## config.mk

```make
export PLATFORM = asap7
export DESIGN_NAME = parking_gate_arbiter
export DESIGN_NICKNAME = d
export VERILOG_FILES = /design/src/rtl/parking_pkg.sv /design/src/rtl/gate_timeout_timer.sv /design/src/rtl/parking_gate_arbiter.sv
export SDC_FILE = /design/constraint.sdc
export NUM_CORES = 1
export LEC_CHECK = 0
export BUFFER_PORTS_ARGS = -buffer_cell BUFx4_ASAP7_75t_R
export CAP_MARGIN = 0
export CORE_ASPECT_RATIO = 0.6
export CORE_MARGIN = 1
export CORE_UTILIZATION = 50
export CORNER = TC
export DETAILED_ROUTE_END_ITERATION = 12
export GPL_ROUTABILITY_DRIVEN = 0
export MAX_ROUTING_LAYER = M5
export PLACE_DENSITY = 0.7
export SLEW_MARGIN = 5
export SYNTH_ARGS = -nofsm -noshare
export SYNTH_HDL_FRONTEND = slang
export SYNTH_SLANG_ARGS = --single-unit
```

## constraint.sdc

```tcl
# times in ps, capacitances in fF
create_clock -name Clk -period 451 [get_ports Clk]
set_clock_uncertainty 20 [all_clocks]
set_input_delay 22.55 -clock Clk [delete_from_list [all_inputs] [get_ports Clk]]
set_output_delay 22.55 -clock Clk [all_outputs]
set_load 2 [all_outputs]
```

## src/rtl/parking_pkg.sv

```systemverilog
`default_nettype none
// ============================================================================
// parking_pkg
// Gate arbiter FSM state encoding shared with display control.
// Revision: 1.0 - initial release
// ============================================================================
package parking_pkg;

   typedef logic [2:0] state_t;

   localparam state_t ST_IDLE       = 3'd0;
   localparam state_t ST_OPENING    = 3'd1;
   localparam state_t ST_WAIT_ENTER = 3'd2;
   localparam state_t ST_WAIT_CLEAR = 3'd3;
   localparam state_t ST_CLOSING    = 3'd4;

endpackage
`default_nettype wire

```

## src/rtl/gate_timeout_timer.sv

```systemverilog
`default_nettype none
// ============================================================================
// gate_timeout_timer
// Clear/enable counter that saturates at Max and flags its terminal count.
// Revision: 1.0 - initial release
// ============================================================================
module gate_timeout_timer #(
   parameter int Max   = 7,
   parameter int Width = 3
) (
   input  logic clk,
   input  logic rst_n,
   input  logic clear,
   input  logic enable,
   output logic terminal
);

   logic [Width-1:0] r_count;

   assign terminal = (r_count == Width'(Max));

   // Count up while enabled, hold at Max; clear has priority over counting.
   always_ff @(posedge clk or negedge rst_n) begin
      if (!rst_n) begin
         r_count <= '0;
      end else if (clear) begin
         r_count <= '0;
      end else if (enable && !terminal) begin
         r_count <= r_count + 1'b1;
      end
   end

endmodule
`default_nettype wire

```

## src/rtl/parking_gate_arbiter.sv

```systemverilog
`default_nettype none
// ============================================================================
// parking_gate_arbiter
// Round-robin arbitration of the shared barrier gate between entry and exit
// lanes, gate open/pass/close sequencing and occupancy bookkeeping.
// Revision: 1.0 - initial release
// ============================================================================
module parking_gate_arbiter
   import parking_pkg::*;
#(
   parameter int Capacity    = 4,
   parameter int CountWidth  = 3,
   parameter int PassTimeout = 50_000_000,
   parameter int TimerWidth  = 26
) (
   input  logic                  Clk,
   input  logic                  ResetN,
   input  logic                  EntryReq,
   input  logic                  ExitReq,
   input  logic                  GateOpened,
   input  logic                  GateClosed,
   input  logic                  PassSensor,
   output logic                  EntryGrant,
   output logic                  ExitGrant,
   output logic                  GateOpenCmd,
   output logic                  GateCloseCmd,
   output logic [CountWidth-1:0] Occupancy,
   output logic                  Full,
   output logic                  Empty,
   output logic                  EntryDenied,
   output logic                  TimeoutFlag,
   output logic [2:0]            State
);

   localparam logic [CountWidth-1:0] c_capacity = CountWidth'(Capacity);

   state_t                r_state;
   state_t                w_next_state;
   logic                  r_serve_exit;
   logic                  r_last_exit;
   logic                  r_deny_lvl;
   logic                  w_opened;
   logic                  w_closed;
   logic                  w_elig_entry;
   logic                  w_elig_exit;
   logic                  w_grant;
   logic                  w_grant_exit;
   logic                  w_serve_exit_nxt;
   logic                  w_timer_en;
   logic                  w_timer_term;
   logic                  w_timeout_hit;
   logic                  w_commit;
   logic                  w_deny_lvl;
   logic                  w_open_nxt;
   logic                  w_close_nxt;
   logic [CountWidth-1:0] w_occ_nxt;

   // A stuck pair of limit switches means neither open nor closed.
   assign w_opened = GateOpened & ~GateClosed;
   assign w_closed = GateClosed & ~GateOpened;

   // Arbitration: the lane not served last wins a tie.
   assign w_elig_entry     = EntryReq & ~Full;
   assign w_elig_exit      = ExitReq;
   assign w_grant          = (r_state == ST_IDLE) & (w_elig_entry | w_elig_exit);
   assign w_grant_exit     = w_elig_exit & (~w_elig_entry | ~r_last_exit);
   assign w_serve_exit_nxt = w_grant ? w_grant_exit : r_serve_exit;

   assign w_timer_en = (r_state == ST_OPENING) | (r_state == ST_WAIT_ENTER);
   assign w_deny_lvl = (r_state == ST_IDLE) & EntryReq & Full;

   assign State = r_state;

   gate_timeout_timer #(
      .Max   (PassTimeout - 1),
      .Width (TimerWidth)
   ) u_timer (
      .clk      (Clk),
      .rst_n    (ResetN),
      .clear    (w_grant),
      .enable   (w_timer_en),
      .terminal (w_timer_term)
   );

   // State register plus the served-lane and round-robin history.
   always_ff @(posedge Clk or negedge ResetN) begin
      if (!ResetN) begin
         r_state      <= ST_IDLE;
         r_serve_exit <= 1'b0;
         r_last_exit  <= 1'b1;
      end else begin
         r_state      <= w_next_state;
         r_serve_exit <= w_serve_exit_nxt;
         if ((r_state == ST_CLOSING) && (w_next_state == ST_IDLE)) begin
            r_last_exit <= r_serve_exit;
         end
      end
   end

   // Next-state logic; the awaited sensor event beats a same-cycle timeout.
   always_comb begin
      w_next_state  = r_state;
      w_timeout_hit = 1'b0;
      w_commit      = 1'b0;
      case (r_state)
         ST_IDLE: begin
            if (w_grant) w_next_state = ST_OPENING;
         end
         ST_OPENING: begin
            if (w_opened) begin
               w_next_state = ST_WAIT_ENTER;
            end else if (w_timer_term) begin
               w_next_state  = ST_CLOSING;
               w_timeout_hit = 1'b1;
            end
         end
         ST_WAIT_ENTER: begin
            if (PassSensor) begin
               w_next_state = ST_WAIT_CLEAR;
            end else if (w_timer_term) begin
               w_next_state  = ST_CLOSING;
               w_timeout_hit = 1'b1;
            end
         end
         ST_WAIT_CLEAR: begin
            if (!PassSensor) begin
               w_next_state = ST_CLOSING;
               w_commit     = 1'b1;
            end
         end
         ST_CLOSING: begin
            if (w_closed && !PassSensor) w_next_state = ST_IDLE;
         end
         default: w_next_state = ST_IDLE;
      endcase
   end

   // Next values of the registered outputs, derived from the upcoming state.
   always_comb begin
      w_open_nxt  = 1'b0;
      w_close_nxt = 1'b0;
      case (w_next_state)
         ST_OPENING, ST_WAIT_ENTER, ST_WAIT_CLEAR: w_open_nxt = 1'b1;
         ST_CLOSING: begin
            w_open_nxt  = PassSensor;
            w_close_nxt = ~PassSensor;
         end
         default: w_close_nxt = ~GateClosed;
      endcase
      w_occ_nxt = Occupancy;
      if (w_commit) begin
         if (r_serve_exit) begin
            if (Occupancy != '0) w_occ_nxt = Occupancy - 1'b1;
         end else begin
            if (Occupancy != c_capacity) w_occ_nxt = Occupancy + 1'b1;
         end
      end
   end

   // Output registers: grants, motor commands, count flags and pulses.
   always_ff @(posedge Clk or negedge ResetN) begin
      if (!ResetN) begin
         EntryGrant   <= 1'b0;
         ExitGrant    <= 1'b0;
         GateOpenCmd  <= 1'b0;
         GateCloseCmd <= 1'b0;
         Occupancy    <= '0;
         Full         <= 1'b0;
         Empty        <= 1'b1;
         EntryDenied  <= 1'b0;
         TimeoutFlag  <= 1'b0;
         r_deny_lvl   <= 1'b0;
      end else begin
         EntryGrant   <= (w_next_state != ST_IDLE) & ~w_serve_exit_nxt;
         ExitGrant    <= (w_next_state != ST_IDLE) &  w_serve_exit_nxt;
         GateOpenCmd  <= w_open_nxt;
         GateCloseCmd <= w_close_nxt;
         Occupancy    <= w_occ_nxt;
         Full         <= (w_occ_nxt == c_capacity);
         Empty        <= (w_occ_nxt == '0);
         EntryDenied  <= w_deny_lvl & ~r_deny_lvl;
         TimeoutFlag  <= w_timeout_hit;
         r_deny_lvl   <= w_deny_lvl;
      end
   end

endmodule
`default_nettype wire

```

# Word level (Yosys, flattened, before mapping)
# Index checks and enable logic that the tools add are counted.
# totals
reg_bits	43
latchBits	0
ramBits	0
rom_bits	0
inputBits	7
out_inout_bits	14
n_memories	0
# op_classes
n_addsub	3
multipliers	0
div_mod_pow	0
n_lt_le_gt_ge	0
n_eq_ne	11
shifts	0
n_mux	22
n_bitwise	21
reduce_logical	12
# op_table
operator	count
$mux W26	2
$mux W3	10
$add A26 B1 Y26 const B	1
$eq A26 B26 Y1 const B	1
$pmux W3 S5	1
$eq A3 B2 Y1 const B	4
$and A1 B1 Y1	10
$eq A3 B3 Y1 const B	3
$logic_not A3 Y1	3
$not A1 Y1	8
$eq A3 B1 Y1 const B	2
$mux W1	6
$pmux W1 S2	3
$reduce_bool A3 Y1	2
$add A3 B1 Y3 const B	1
$logic_and A1 B1 Y1	3
$ne A3 B3 Y1 const B	1
$or A1 B1 Y1	3
$reduce_or A3 Y1	1
$sub A3 B1 Y3 const B	1
$logic_not A1 Y1	2
$reduce_bool A2 Y1	1

# Depth between registers and ports, before layout
# logic_depth
ltp_word	9
depth_mapped	7
ltp_nobuf	6

# Hierarchy
# Synthesis repeated with hierarchy kept, for this count alone.
# hier_totals
cells_unflattened	277
hier_area_um2	38.375
# modules_own_cells
module	n_inst	cells_each	area_each_um2	seq_area_each_um2
gate_timeout_timer	1	169	23.663	9.856
parking_gate_arbiter	1	108	14.711	6.444

# Worst setup path before layout
# OpenSTA, ideal clock, no wires.
# synth_timing
path_type	register -> register
start	register u_timer.r_count[0]
end	register u_timer.r_count[17]
setup_ps	18.8
t_arrival_ps	290.1
setup_slack_ps	122.0
path_stages_with_launch	8
path_buffers	2
cell_sequence	DFFASRHQNx1 > OR4x2 > BUFx6f > NOR2x2 > AND5x2 > BUFx6f > OA31x2 > OA21x2
# synth_via
elab_chain_len	4
# synth_lines
element	line_no	text
start: declaration	gate_timeout_timer.sv:18	logic [Width-1:0] r_count;
start signal: assignment	gate_timeout_timer.sv:29	r_count <= r_count + 1'b1;
branches (longest 4 deep; another with $add A26 B1 Y26)	-	
# Several ways; the timed one is not identified. The select of a mux whose other input is x is not followed.
# A chain may end at the register's enable or synchronous reset.

# Final worst setup path
# layout_timing
start	register u_timer.r_count[0]
end	register u_timer.r_count[12]
# The elaborated chain is that of the path after synthesis.

==> impl_metrics.csv <==
group,metric,value,unit
cells_and_area,largest_register_ffs,26,
power,power,435,uW
worst_setup_path,r2r-start,"u_timer.r_count[0]$_DFFE_PN0P_",
run_status,status,"finished, final reports clean",
worst_setup_path,critPathKind,"flop to flop",
hold_path,hold_path_class,"input pin to flop",
die,ioPinCount,21,
cells_and_area,regArea,16.3,um^2
routing,routed_via_density,7.41,
clock_tree,cts_buffer_depth,2,
hold_path,min_from,"GateOpened",
clock_tree,clock-sinks,43,
cells_and_area,layout_commonest_cell,"INVx1",
yosys,netlist_instances,302,
yosys,synthesis.area,42.5,um^2
cells_and_area,drive_gt1_frac,0.322,
clock_tree,cts_tree,"done",
routing,vias,3128,
yosys,seq_area_frac_synth,0.383,
power,powerDensity,8960,mW/mm^2
routing,routed_wl,854,um
grt,grt_pass1_wl,1360,um
clock_tree,cts_max_level,2,
die,die_h,9.14,um
cells_and_area,n_fill_cell,424,
routing,wl_m4,94,um
clock_tree,ctsRootBufferMaster,"BUFx4",
yosys,syn_avg_cell_area,0.141,um^2
clock_tree,post_cts_resized,0,
die,initial_core_util,0.510,
flow_run,cap_violations,0,
sta,fmax,2710,MHz
yosys,async_reset_ff_frac,1.00,
sta,worst_pin_slew,197,ps
routing,drcViolationCount,0,
sta,hold-worst-slack,1.41,ps
place,io_buffers,20,
sta,setup_tns,0,ps
clock_tree,cts_made_buffers,5,
sta,drv_slew,0,
cells_and_area,diodes,0,
routing,ant_nets,0,
worst_setup_path,critPathRequiredTime,473,ps
routing,drt-wirelength-per-cell,2.02,um
die,core,83.4,um^2
yosys,yosysUniqueCellTypes,37,
power,p_leak,34.4,nW
routing,drtIter0Drc,33,
clock_tree,clk_pin_slew,25,ps
grt,grt_pass1_vias,2673,
grt,grt_use_total,0.108,
clock_tree,cts_setup_buffers,0,
worst_setup_path,crit_arrival,390,ps
grt,gr-total-overflow,0,
grt,grt_start_max_net_pins,44,
worst_setup_path,start_kind,"flop",
place,dp_hpwl,619,um
clock_tree,insertion_delay,58,ps
clock_tree,ctsHoldBuffers,10,
cells_and_area,top_register,"u_timer.r_count",
sta,rsz0062_at_grt,"false",
routing,firstDrtPassIters,3,
worst_setup_path,crit_fanout,12,
sta,period_share,0.817,
routing,wl_m3,359,um
yosys,synth_ff_type,"DFFASRHQNx1",
sta,slew_headroom,0.384,
die,num_rows,26,
yosys,ys_seq_elements,43,
routing,drt-m2-wl,382,um
worst_setup_path,endpoint_kind,"flop",
cells_and_area,syn2layout_area_growth,14.1,%
power,ir_worst_vdd,0.00227,V
sta,finalSetupViolations,0,
die,fp.dieW,13.9,um
worst_setup_path,critPathLaunch,"u_timer.r_count[0]$_DFFE_PN0P_",
sta,hold_violations,0,
cells_and_area,multi_input_area,22.5,um^2
cells_and_area,final_cell_mix,"INVx1 (52), DFFASRHQNx1 (43), TIEHIx1 (43)",
sta,finalCriticalPeriod,368,ps
die,die_area,127,um^2
yosys,synth_warnings,1,
cells_and_area,final_nets,376,
-- critical path, cell delays in order, from the launching register on --
cell,delay (ps)
DFFASRHQNx1,81
OR4x2,75
OR4x1,73
AO31x2,43
XOR2x2,37
AND2x2,19
-- Yosys cell counts (all sizes together), types with 5 or more instances --
| master | instances | share of area |
|---|---|---|
| AO31 | 10 | 0.055 |
| INV | 54 | 0.056 |
| NOR2 | 10 | 0.022 |
| OR2 | 10 | 0.022 |
| OR3 | 17 | 0.035 |
| AND4 | 9 | 0.022 |
| NOR3 | 5 | 0.019 |
| NAND2 | 7 | 0.014 |
| OA21 | 18 | 0.043 |
| OA211 | 10 | 0.027 |
| OR5 | 5 | 0.014 |
| AND3 | 16 | 0.033 |
| BUF | 14 | 0.029 |
| OA31 | 11 | 0.057 |
| AND2 | 10 | 0.021 |
| DFFASRHQN | 43 | 0.38 |
| AND5 | 10 | 0.032 |
| AO21 | 11 | 0.023 |
| OR4 | 13 | 0.032 |
| OAI21 | 5 | 0.014 |
-- area by class of cell --
cell class,instances,area share
clock buffers,7,0.0183
clock inverters,1,0.00150
inverters,54,0.0493
multi-input cells,190,0.464
flip-flops and latches,43,0.336
well taps,52,0.0312
tie cells,43,0.0388
repair buffers,32,0.0607
-- power breakdown --
group	internal, mW	switching [mW]
Sequential	0.106	0.0227
Clock	0.0377	0.0377
Combinational	0.0993	0.131
Total	0.243	0.192
-- logic make-up (layout without fill, tap and decap cells) --
family | count (synthesis) | count (layout) | synth area share
buffers and inverters | 68 | 94 | 0.0857
other | 1 | 43 | 0.00103
AND/OR/NAND/NOR | 114 | 114 | 0.272
XOR/XNOR | 3 | 3 | 0.0113
AO/OA/AOI/OAI | 73 | 73 | 0.247
flip-flops | 43 | 43 | 0.383
-- metrics by stage --
| stage | util | cell area [um^2] | setup WS, ps | instances |
|---|---|---|---|---|
| finish | 0.582 | 48.5 | 82.5 | 422 |
| global route | 0.582 | 48.5 | 77.1 | 422 |
| CTS | 0.582 | 48.5 | 84.8 | 422 |
| detailed placement | 0.562 | 46.8 | 87.6 | 404 |
| floorplan | - | 44.4 | 122 | 344 |
| global placement | 0.562 | 46.8 | 92.3 | 404 |
-- per-layer routing --
layer  part of all wire  up-vias  global-route usage
M7                    0        -                   -
M6                    0        0                   -
M5                0.020        0              0.0170
M4                 0.11       25              0.0249
M3                 0.42      212               0.131
M2                 0.45     1723               0.239
M1                    -     1168                   -
-- final timing paths --
kind | endpoint | slack [ps] | depth (start not counted)
max reg2reg | u_timer.r_count[12]$_DFFE_PN0P_ | 83 | 5
max | u_timer.r_count[12]$_DFFE_PN0P_ | 83 | 5
min | State[1]$_DFF_PN0_ | 1 | 3
min in group asynchronous | Occupancy[1]$_DFF_PN0_ | 14 | 3
max in group asynchronous | r_last_exit$_DFFE_PN1P_ | 314 | 3
min reg2reg | EntryDenied$_DFF_PN0_ | 40 | 1
Note: power is estimated with default switching activity, not from simulation.
